<file path="config.mk">
export PLATFORM = ihp-sg13g2
export DESIGN_NAME = wave_shaper
export DESIGN_NICKNAME = d
export VERILOG_FILES = /design/src/rtl/wave_shaper.sv
export SDC_FILE = /design/constraint.sdc
export NUM_CORES = 1
export LEC_CHECK = 0
export CORE_MARGIN = 18
export CORE_UTILIZATION = 30
export CTS_BUF_LIST = sg13g2_buf_8
export DETAILED_ROUTE_END_ITERATION = 12
export DONT_BUFFER_PORTS = 1
export GPL_TIMING_DRIVEN = 0
export HOLD_SLACK_MARGIN = 0.1
export PLACE_DENSITY = 0.52
export SLEW_MARGIN = 40
export SYNTH_ARGS = -nofsm -noshare
export SYNTH_HDL_FRONTEND = slang
export SYNTH_SLANG_ARGS = --single-unit
</file>
<file path="constraint.sdc">
create_clock -name clk -period 3 [get_ports clk]
set_clock_uncertainty 0.15 [all_clocks]
set_input_delay 0.3 -clock clk [delete_from_list [all_inputs] [get_ports clk]]
set_output_delay 0.3 -clock clk [all_outputs]
set_load 0.05 [all_outputs]
</file>
<file path="src/rtl/wave_shaper.sv">
// wave_shaper: phase index to amplitude-scaled PCM via a small output FIFO; define WAVE_DITHER_EN for LFSR dither
module wave_shaper #(
  parameter int PHASE_W = 10,
  parameter int DATA_W = 16,
  parameter int AMP_W = 8,
  parameter int FIFO_DEPTH = 2,
  parameter logic [15:0] DITHER_SEED = 16'hACE1
) (
  input  logic               clk,
  input  logic               rst,
  input  logic               en,
  input  logic [PHASE_W-1:0] phase_in,
  input  logic [1:0]         wave_sel,
  input  logic [PHASE_W-1:0] pulse_width,
  input  logic [AMP_W-1:0]   amplitude,
  output logic [DATA_W-1:0]  sample_data,
  output logic               sample_valid,
  input  logic               sample_ready,
  output logic               wrap_pulse,
  output logic               overflow,
  input  logic               overflow_clr
);
  localparam int AW = $clog2(FIFO_DEPTH);
  localparam logic [AW:0] DEPTH = (AW+1)'(FIFO_DEPTH);
  localparam logic [DATA_W-1:0] MAX_P = {1'b0, {(DATA_W-1){1'b1}}};
  localparam logic [DATA_W-1:0] MAX_N = {1'b1, {(DATA_W-1){1'b0}}};
  localparam logic [PHASE_W-1:0] PW_RST = {1'b1, {(PHASE_W-1){1'b0}}};
  logic [PHASE_W-1:0] phase_q, pw_q, pw_d;
  logic [1:0] sel_q, sel_d;
  logic [PHASE_W-2:0] tri_t;
  logic [DATA_W-1:0] saw, raw_d, raw_q, scaled, s2_d, s2_q, last_q, last_d;
  logic signed [DATA_W+AMP_W-1:0] prod;
  logic evt, wrap, s1_v_q, s2_v_q, wrap_q, overflow_q, overflow_d;
  logic pop, push, full, drop;
  logic [DATA_W-1:0] mem_q [FIFO_DEPTH];
  logic [AW-1:0] wr_q, wr_d, rd_q, rd_d;
  logic [AW:0] cnt_q, cnt_d;
  always_comb begin
    evt = en && phase_in != phase_q;
    wrap = evt && phase_in < phase_q;
    sel_d = wrap ? wave_sel : sel_q;
    pw_d = wrap ? pulse_width : pw_q;
    saw = {~phase_in[PHASE_W-1], phase_in[PHASE_W-2:0], {(DATA_W-PHASE_W){1'b0}}};
    tri_t = phase_in[PHASE_W-1] ? ~phase_in[PHASE_W-2:0] : phase_in[PHASE_W-2:0];
    raw_d = sel_d == 2'b00 ? saw :
            sel_d == 2'b11 ? ~saw :
            sel_d == 2'b01 ? {~tri_t[PHASE_W-2], tri_t[PHASE_W-3:0], {(DATA_W-PHASE_W+1){1'b0}}} :
            phase_in < pw_d ? MAX_P : MAX_N;
    prod = $signed({{AMP_W{raw_q[DATA_W-1]}}, raw_q}) * $signed({{DATA_W{1'b0}}, amplitude});
    scaled = DATA_W'(prod >>> AMP_W);
  end
`ifdef WAVE_DITHER_EN
  logic [15:0] lfsr_q, lfsr_d;
  always_comb begin
    s2_d = (lfsr_q[0] && scaled != MAX_P) ? scaled + {{(DATA_W-1){1'b0}}, 1'b1} : scaled;
    lfsr_d = s1_v_q ? ({1'b0, lfsr_q[15:1]} ^ (lfsr_q[0] ? 16'hB400 : 16'h0000)) : lfsr_q;
  end
  always_ff @(posedge clk) lfsr_q <= rst ? DITHER_SEED : lfsr_d;
`else
  always_comb s2_d = scaled;
`endif
  // A write into a full FIFO still lands when the head pops on the same edge
  always_comb begin
    sample_valid = cnt_q != '0;
    sample_data = sample_valid ? mem_q[rd_q] : last_q;
    full = cnt_q == DEPTH;
    pop = sample_valid && sample_ready;
    push = s2_v_q && (!full || pop);
    drop = s2_v_q && full && !pop;
    wr_d = push ? wr_q + AW'(1) : wr_q;
    rd_d = pop ? rd_q + AW'(1) : rd_q;
    cnt_d = (push && !pop) ? cnt_q + (AW+1)'(1) : (pop && !push) ? cnt_q - (AW+1)'(1) : cnt_q;
    last_d = pop ? mem_q[rd_q] : last_q;
    overflow_d = drop || (overflow_q && !overflow_clr);
    wrap_pulse = wrap_q;
    overflow = overflow_q;
  end
  always_ff @(posedge clk) begin
    if (push) mem_q[wr_q] <= s2_q;
  end
  always_ff @(posedge clk) begin
    if (rst) begin
      phase_q <= '0;
      sel_q <= '0;
      pw_q <= PW_RST;
      raw_q <= '0;
      s1_v_q <= 1'b0;
      s2_q <= '0;
      s2_v_q <= 1'b0;
      wr_q <= '0;
      rd_q <= '0;
      cnt_q <= '0;
      last_q <= '0;
      wrap_q <= 1'b0;
      overflow_q <= 1'b0;
    end else begin
      phase_q <= phase_in;
      sel_q <= sel_d;
      pw_q <= pw_d;
      raw_q <= raw_d;
      s1_v_q <= evt;
      s2_q <= s2_d;
      s2_v_q <= s1_v_q;
      wr_q <= wr_d;
      rd_q <= rd_d;
      cnt_q <= cnt_d;
      last_q <= last_d;
      wrap_q <= wrap;
      overflow_q <= overflow_d;
    end
  end
endmodule

</file>
==> metrics.md, run 1 <==
| Metric | Value |
|---|---|
| Result of the run | `finished with violations` |
| Violated checks | `fanout limit, setup timing` |
| Power density normalized to cell area | `216 nW/um^2` |
| Time the final worst path needs with I/O delays and setup | `3270 ps` |
| Die area | `82,200 um^2` |
| Share of final-layout standard cells stronger than drive strength 1 | `0.111` |
| Overall fraction of global-route tracks in use | `0.0701` |
| Post-synthesis cell area | `18,800 um^2` |
| Type of the most critical hold path | `reg2reg` |
| Wire length of the first global-routing pass | `68,200 um` |
| Core area | `62,400 um^2` |
| Placer congestion estimate | `0.463` |
| Post-route clock period utilization | `1.09` |
| Max transition margin | `0.869` |
| Avg Synthesized Cell Area | `13.3 um^2` |
| Fin Hold WS | `114 ps` |
| CTS sink cnt | `106` |
| Startpoint type of the worst setup path | `primary input` |
| Remaining number of nets flagged by the antenna check after routing | `0` |
| Clock Tree Root | `sg13g2_buf_8` |
| Antenna violations before repair | `0` |
| Crit path required time | `2970 ps` |
| TritonCTS clock tree | `built` |
| Number of distinct library cells after synthesis | `38` |
| Via density per instance | `5.88` |
| Number of buffers and inverters on the critical path | `24` |
| Final hold violation count | `0` |
| Leakage power of the design | `2560 nW` |
| Tot Pwr | `0.00496 W` |
| Most numerous cell on the critical path | `sg13g2_buf_1` |
| Number of buffers added by the clock tree synthesis step | `17` |
| Final #Nets | `1,856` |
| Worst hold path stage count | `1` |
| Effective utilization at floorplan | `0.302` |
| Hold Path End | `s2_v_q` |
| Number of H-tree levels | `4` |
| Critical Path Max Stage Delay | `250 ps` |
| YS warnings | `1` |
| Setup TNS | `-568 ps` |
| Min setup slack post-route | `-272 ps` |
| Height of the die | `287 um` |
| Reg2reg start | `raw_q[7]` |
| Worst ir drop on vdd | `6.24 mV` |
| 1st-iter DRT viols | `729` |
| Worst R2R End | `s2_q[1]` |
| RSZ-0062 raised after global routing | `true` |
| Maximum buffer depth of the clock tree | `2` |
| Main flop type after synthesis | `sg13g2_dfrbpq_1` |
| Nature of the critical path endpoint | `register` |
| Worst-margin pin slew | `328 ps` |
| Sum of net half-perimeters after detailed placement | `34,000 um` |
| Setup slack of the most critical reg-to-reg path | `-240 ps` |
| Cell count after synthesis | `1,415` |
| WP data arrival | `3240 ps` |
| F_max | `306 MHz` |
| Number of port buffers | `0` |
| Total routed wirelength | `44,800 um` |
| # IOs | `54` |
| FILL cells | `4,156` |
| Via count of the first global-routing pass | `10,440` |
| Clock latency on the worst-skew pair | `240 ps` |
| Routed wire per std cell | `24.5 um` |
| Number of max-cap violations | `0` |
| Die extent in x | `287 um` |
| Start-to-end type of the worst setup path | `in2reg` |
| Reg2Reg Depth | `30` |
| Drc violations | `0` |
| Final count of negative-setup-slack endpoints | `4` |
| Register bit count reported by yosys | `106` |
| Number of rows in the core area | `66` |
| Final count of pins violating max slew | `0` |
| # Taps | `0` |
| DR pass1 iterations | `5` |
| Family with the most delay on the worst path | `buffers and inverters` |
| Clk slew on worst S/H paths | `30 ps` |
| Area grow syn2layout | `22.0%` |
| CP Max Fanout | `8` |
| Number of max-fanout violations in the final report | `1` |
| Via total after detailed routing | `10,766` |
| Pre-CTS worst setup slack | `-883 ps` |
| Worst hold path startpoint | `s1_v_q` |
| Critical Path Slowest Stage Cell | `sg13g2_mux4_1` |
| Maximum number of pins on one net before global-route repair | `17` |
| Number of logic stages on the critical path including buffering | `32` |
| Remaining global-route overflow | `0` |
| Seq/Total Area, Yosys | `0.276` |
==> routing by layer <==
layer | track usage | vias to the layer above | wire (um)
Metal5 | 0 | - | 41
Metal4 | 0.00246 | 4 | 2310
Metal3 | 0.112 | 335 | 19300
Metal2 | 0.172 | 4847 | 23100
Metal1 | - | 5580 | -
==> synth_stat cells (24+ instances only) <==
cell type	instances	area (um^2)
sg13g2_and2_1	30	272
sg13g2_nor2_1	139	1010
sg13g2_dfrbpq_1	106	5190
sg13g2_o21ai_1	129	1170
sg13g2_nor2b_1	24	218
sg13g2_inv_1	55	299
sg13g2_xnor2_1	120	1740
sg13g2_buf_2	28	254
sg13g2_buf_1	58	421
sg13g2_a21oi_1	95	862
sg13g2_nand2b_1	42	381
sg13g2_mux2_1	80	1450
sg13g2_nand2_1	178	1290
sg13g2_nand4_1	30	327
sg13g2_a21o_1	25	318
sg13g2_a22oi_1	37	401
sg13g2_xor2_1	48	697
sg13g2_nor3_1	43	390
==> report_power, final <==
| part | total, W | switching [W] | internal [W] |
|---|---|---|---|
| registers | 0.00233 | 0.0000831 | 0.00225 |
| logic | 0.00184 | 0.000962 | 0.000880 |
| clock network | 0.000786 | 0.000364 | 0.000420 |
| total | 0.00496 | 0.00141 | 0.00355 |
==> cell usage in the layout (no fill, tap or decap), types with 23 or more instances in the layout <==
cell type and count:
sg13g2_inv_1 57, sg13g2_a21oi_1 87, sg13g2_mux2_1 79, sg13g2_nor3_1 39
sg13g2_buf_1 259, sg13g2_nor2_1 136, sg13g2_buf_2 71, sg13g2_xnor2_1 120
sg13g2_o21ai_1 129, sg13g2_buf_8 44, sg13g2_nor2b_1 23, sg13g2_nand2_1 164
sg13g2_tiehi 106, sg13g2_nand4_1 30, sg13g2_xor2_1 48, sg13g2_dfrbpq_1 102
sg13g2_a22oi_1 37, sg13g2_nand2b_1 42, sg13g2_and2_1 30, sg13g2_a21o_1 25
==> per-stage QoR <==
| stage | util | area [um^2] | std cells |
|---|---|---|---|
| after detailed placement | 0.323 | 20200 | 1596 |
| after CTS | 0.360 | 22400 | 1790 |
| after global routing | 0.368 | 23000 | 1825 |
| after global placement | 0.314 | 19600 | 1520 |
| after floorplan | - | 19600 | 1520 |
| final | 0.369 | 23000 | 1830 |
==> sequential cells by signal, indices dropped and copies added, names as in the netlist, named ones only <==
| register | cells |
|---|---|
| phase_q | 10 |
| s2_q | 16 |
| sel_q | 2 |
| s1_v_q | 1 |
| s2_v_q | 1 |
| last_q | 16 |
| wr_q | 1 |
| rd_q | 1 |
| raw_q | 11 |
| overflow | 1 |
| cnt_q | 2 |
| pw_q | 10 |
| mem_q | 32 |
| wrap_pulse | 1 |
==> area by class of cell <==
| class | instances | area (um^2) | area share |
|---|---|---|---|
| sequential | 106 | 5200 | 0.226 |
| timing repair buffer | 283 | 2640 | 0.115 |
| tie | 106 | 769 | 0.0335 |
| clock inverter | 6 | 32.7 | 0.00142 |
| inverter | 55 | 310 | 0.0135 |
| clock buffer | 17 | 401 | 0.0174 |
| antenna | 5 | 27.2 | 0.00118 |
| multi-input combinational | 1136 | 12200 | 0.528 |
| buffer | 116 | 1460 | 0.0636 |
==> how the worst max path moves through the flow <==
stage	start	end	slack, ps
after floorplan	amplitude[3]	s2_q[14]	210
after global placement	amplitude[3]	s2_q[14]	-540
after detailed placement	amplitude[5]	s2_q[14]	-880
after CTS	raw_q[6]	s2_q[14]	-80
after global routing	amplitude[5]	s2_q[1]	-410
final	amplitude[5]	s2_q[1]	-270
==> repair_timing <==
item,CTS,global route
endpoints found under the setup margin,18,20
cloned,0,0
endpoints found under the hold margin,12,0
gates resized for setup,99,51
pin swaps,75,55
hold buffers,12,0
setup buffers,161,60
==> worst reg2reg max path: cells and delay by family (launching register included) <==
kind | cells | stage delay, ps
and+or+nand+nor | 2 | 160
xor gates and xnor gates | 5 | 790
AOI/OAI and AO/OA | 1 | 160
DFF | 1 | 210
buffers and inverters | 22 | 1660
==> cells by family after synthesis <==
group	count (synthesis)	share of synthesized area
AND/OR/NAND/NOR	578	0.262
other	1	0.000385
XOR/XNOR	168	0.129
AO/OA/AOI/OAI	308	0.163
flip-flops	106	0.276
multiplexers	82	0.0801
buffers and inverters	172	0.0898
No activity file was read; power rests on OpenSTA's default activity.
==> inputs of run 2 (changes only) <==
- TNS_END_PERCENT: not set -> 10
==> run 2 against run 1 <==
The flow still finishes with violations (fanout limit, setup timing). Power down 0.46%. First-iteration DRC count is 0.27% higher. Sequential share of layout area up 0.14 points. Clock-buffer cell count stayed put. Combinational power about the same. Core utilization decreased by 0.21 points. Critical path depth grew 1. Global-route usage is essentially flat. Cell count fell by 0.93%. Critical endpoint unchanged. Largest power group unchanged.
==> metrics.md, run 2 (synthesis results as in run 1) <==
| Metric | Value |
|---|---|
| Number of cells after detailed placement | `1,596 (unchanged)` |
| Wire length of the first global-routing pass | `67,900 um (-0.51%)` |
| Setup TNS | `-611 ps (-42.4 ps)` |
| Final #Nets | `1,839 (-0.92%)` |
| Type of the most critical hold path | `reg2reg` |
| CP Max Fanout | `8 (unchanged)` |
| Metal4 wirelength from detailed routing | `1950 um (-16%)` |
| Largest register FFs | `32 (unchanged)` |
| TritonCTS clock tree | `built` |
| Routed length on Metal3 | `19,200 um (-0.66%)` |
| Length of routed wiring on Metal2 | `23,100 um (-0.13%)` |
| Die extent in x | `287 um (unchanged)` |
| Combinational cell fraction of total power | `0.369 (-0.003)` |
| Die area | `82,200 um^2 (unchanged)` |
| Clk slew on worst S/H paths | `30 ps (about the same)` |
| # IOs | `54 (unchanged)` |
| # Taps | `0 (unchanged)` |
| CTS sink cnt | `106 (unchanged)` |
| Cell internal power dissipation | `0.00354 W (-0.24%)` |
| Max transition margin | `0.867 (-0.00189)` |
| Number of buffers and inverters on the critical path | `25 (+4.2%)` |
| Startpoint type of the worst setup path | `primary input` |
| Final count of negative-setup-slack endpoints | `5 (+1)` |
| Commonest cells after routing, fill and taps aside | `sg13g2_buf_1, sg13g2_nand2_1, sg13g2_nor2_1` |
| Crit path required time | `2970 ps (about the same)` |
| Net Sw Power | `0.00140 W (-1.0%)` |
| Most numerous cell on the critical path | `sg13g2_buf_1` |
| Maximum buffer depth of the clock tree | `2 (unchanged)` |
| Number of rows in the core area | `66 (unchanged)` |
| Pre-CTS worst setup slack | `-883 ps (unchanged)` |
| Number of max-cap violations | `0 (unchanged)` |
| Share of final-layout standard cells stronger than drive strength 1 | `0.111 (about the same)` |
| Number of H-tree levels | `4 (unchanged)` |
| Sequential fraction of design power | `0.472 (+0.002)` |
| Critical Path Max Stage Delay | `170 ps (-80 ps)` |
| Placer congestion estimate | `0.463 (unchanged)` |
| Start-to-end type of the worst setup path | `in2reg` |
| Final count of pins violating max slew | `0 (unchanged)` |
| Height of the die | `287 um (unchanged)` |
| Via total after detailed routing | `10,693 (-0.68%)` |
| Total routed wirelength | `44,200 um (-1.2%)` |
| Most flop-heavy register | `mem_q` |
| Effective utilization at floorplan | `0.302 (unchanged)` |
| Worst-margin pin slew | `333 ps (+4.73 ps)` |
| Number of buffers added by the clock tree synthesis step | `17 (unchanged)` |
| Result of the run | `finished with violations` |
| Number of max-fanout violations in the final report | `1 (unchanged)` |
| Time the final worst path needs with I/O delays and setup | `3250 ps (-20.6 ps)` |
| Clock Tree Root | `sg13g2_buf_8` |
| Biggest registers after layout | `mem_q (32), last_q (16), s2_q (16)` |
| Min setup slack post-route | `-251 ps (+20.6 ps)` |
| Overall fraction of global-route tracks in use | `0.0696 (-0.000442)` |
| Clock Power Share | `0.159 (about the same)` |
| Post-route clock period utilization | `1.08 (-0.00688)` |
| Via count of the first global-routing pass | `10,436 (-0.038%)` |
| Tot Pwr | `0.00494 W (-0.46%)` |
| Critical Path Slowest Stage Cell | `sg13g2_xnor2_1` |
| Clock latency on the worst-skew pair | `240 ps (about the same)` |
| Drc violations | `0 (unchanged)` |
| 1st-iter DRT viols | `731 (+0.27%)` |
| Leading cell type in the layout, fill and taps excluded | `sg13g2_buf_1` |
| Worst ir drop on vdd | `6.26 mV (+0.28%)` |
| Antenna violations before repair | `0 (unchanged)` |
| Final hold violation count | `0 (unchanged)` |
| DP Area | `20,200 um^2 (unchanged)` |
| Maximum number of pins on one net before global-route repair | `17 (unchanged)` |
| Core area | `62,400 um^2 (unchanged)` |
| Violated checks | `fanout limit, setup timing` |
| Via density per instance | `5.90 (+0.25%)` |
| WP data arrival | `3220 ps (-20 ps)` |
| Switching power as a share of total power | `0.283 (-0.00156)` |
| Power density normalized to cell area | `216 nW/um^2 (+0.11%)` |
| Remaining number of nets flagged by the antenna check after routing | `0 (unchanged)` |
| Nature of the critical path endpoint | `register` |
| F_max | `308 MHz (+0.63%)` |
| Post-layout instance area | `22,900 um^2 (-0.57%)` |
| Family with the most delay on the worst path | `buffers and inverters` |
| Filler-free cell count of the finished design | `1,813 (-0.93%)` |
| Routed wire per std cell | `24.4 um (-0.28%)` |
| RSZ-0062 raised after global routing | `true` |
| Leakage power of the design | `2570 nW (+0.38%)` |
| Area grow syn2layout | `21.3%` |
| DR pass1 iterations | `5 (unchanged)` |
| Sum of net half-perimeters after detailed placement | `34,000 um (unchanged)` |
| Number of port buffers | `0 (unchanged)` |
| Remaining global-route overflow | `0 (unchanged)` |
==> run 2: cell count changes in the layout (fill, tap and decap cells not counted), sizes merged <==
| cell | change |
|---|---|
| buf | -17 |
==> run 2: power groups by stage <==
| stage | registers (W) | logic (W) | clock network [W] |
|---|---|---|---|
| 6_report | 0.00233 | 0.00182 | 0.000786 |
| 5_1_grt | 0.00235 | 0.00202 | 0.000866 |
| 4_1_cts | 0.00233 | 0.00174 | 0.000813 |
| 3_5_place_dp | 0.00235 | 0.00147 | 0 |
| 3_3_place_gp | 0.00234 | 0.00141 | 0 |
| 2_1_floorplan | 0.00232 | 0.00117 | 0 |
==> run 2: what timing repair did <==
action                     4_1_cts  5_1_grt
hold buffers                    12        0
setup buffers                  151       45
pin swaps                       71       42
hold endpoints to repair        12        0
setup endpoints to repair       18       20
gates resized for setup         93       58
==> run 2: final cells by class <==
class	count	area (um^2)
Inverter	55	318
Clock buffer	17	401
Tie cell	106	769
Antenna cell	5	27.2
Timing Repair Buffer	266	2530
Fill cell	4152	39500
Clock inverter	6	32.7
Buffer	116	1470
Multi-Input combinational cell	1136	12100
Sequential cell	106	5200
==> run 2: path summary, 6_finish.rpt <==
path | startpoint | endpoint | slack [ps] | cells past startpoint
max | amplitude[0] | s2_q[1] | -250 | 33
min | s1_v_q | s2_v_q | 110 | 1
min reg2reg | s1_v_q | s2_v_q | 110 | 1
max reg2reg | raw_q[4] | s2_q[1] | -220 | 31
==> run 2: worst register-to-register path: cells and delay by family, from the launching register on <==
| family | cells | stage delay [ps] |
|---|---|---|
| flops | 1 | 190 |
| buf+inv | 25 | 1990 |
| xor+xnor | 2 | 320 |
| compound gates | 2 | 270 |
| simple gates | 2 | 200 |
==> run 2: through the flow <==
stage | utilization | hold WS, ps
2_1_floorplan | - | 96.4
3_3_place_gp | 0.314 | 102
3_5_place_dp | 0.323 | 103
4_1_cts | 0.358 | 106
5_1_grt | 0.366 | 132
6_report | 0.366 | 114
==> run 2: routing by layer <==
metal | GRT usage | share of wire | vias up
Metal5 | 0 | 0.00057 | -
Metal4 | 0.00246 | 0.044 | 6
Metal3 | 0.112 | 0.43 | 314
Metal2 | 0.170 | 0.52 | 4824
Metal1 | - | - | 5549
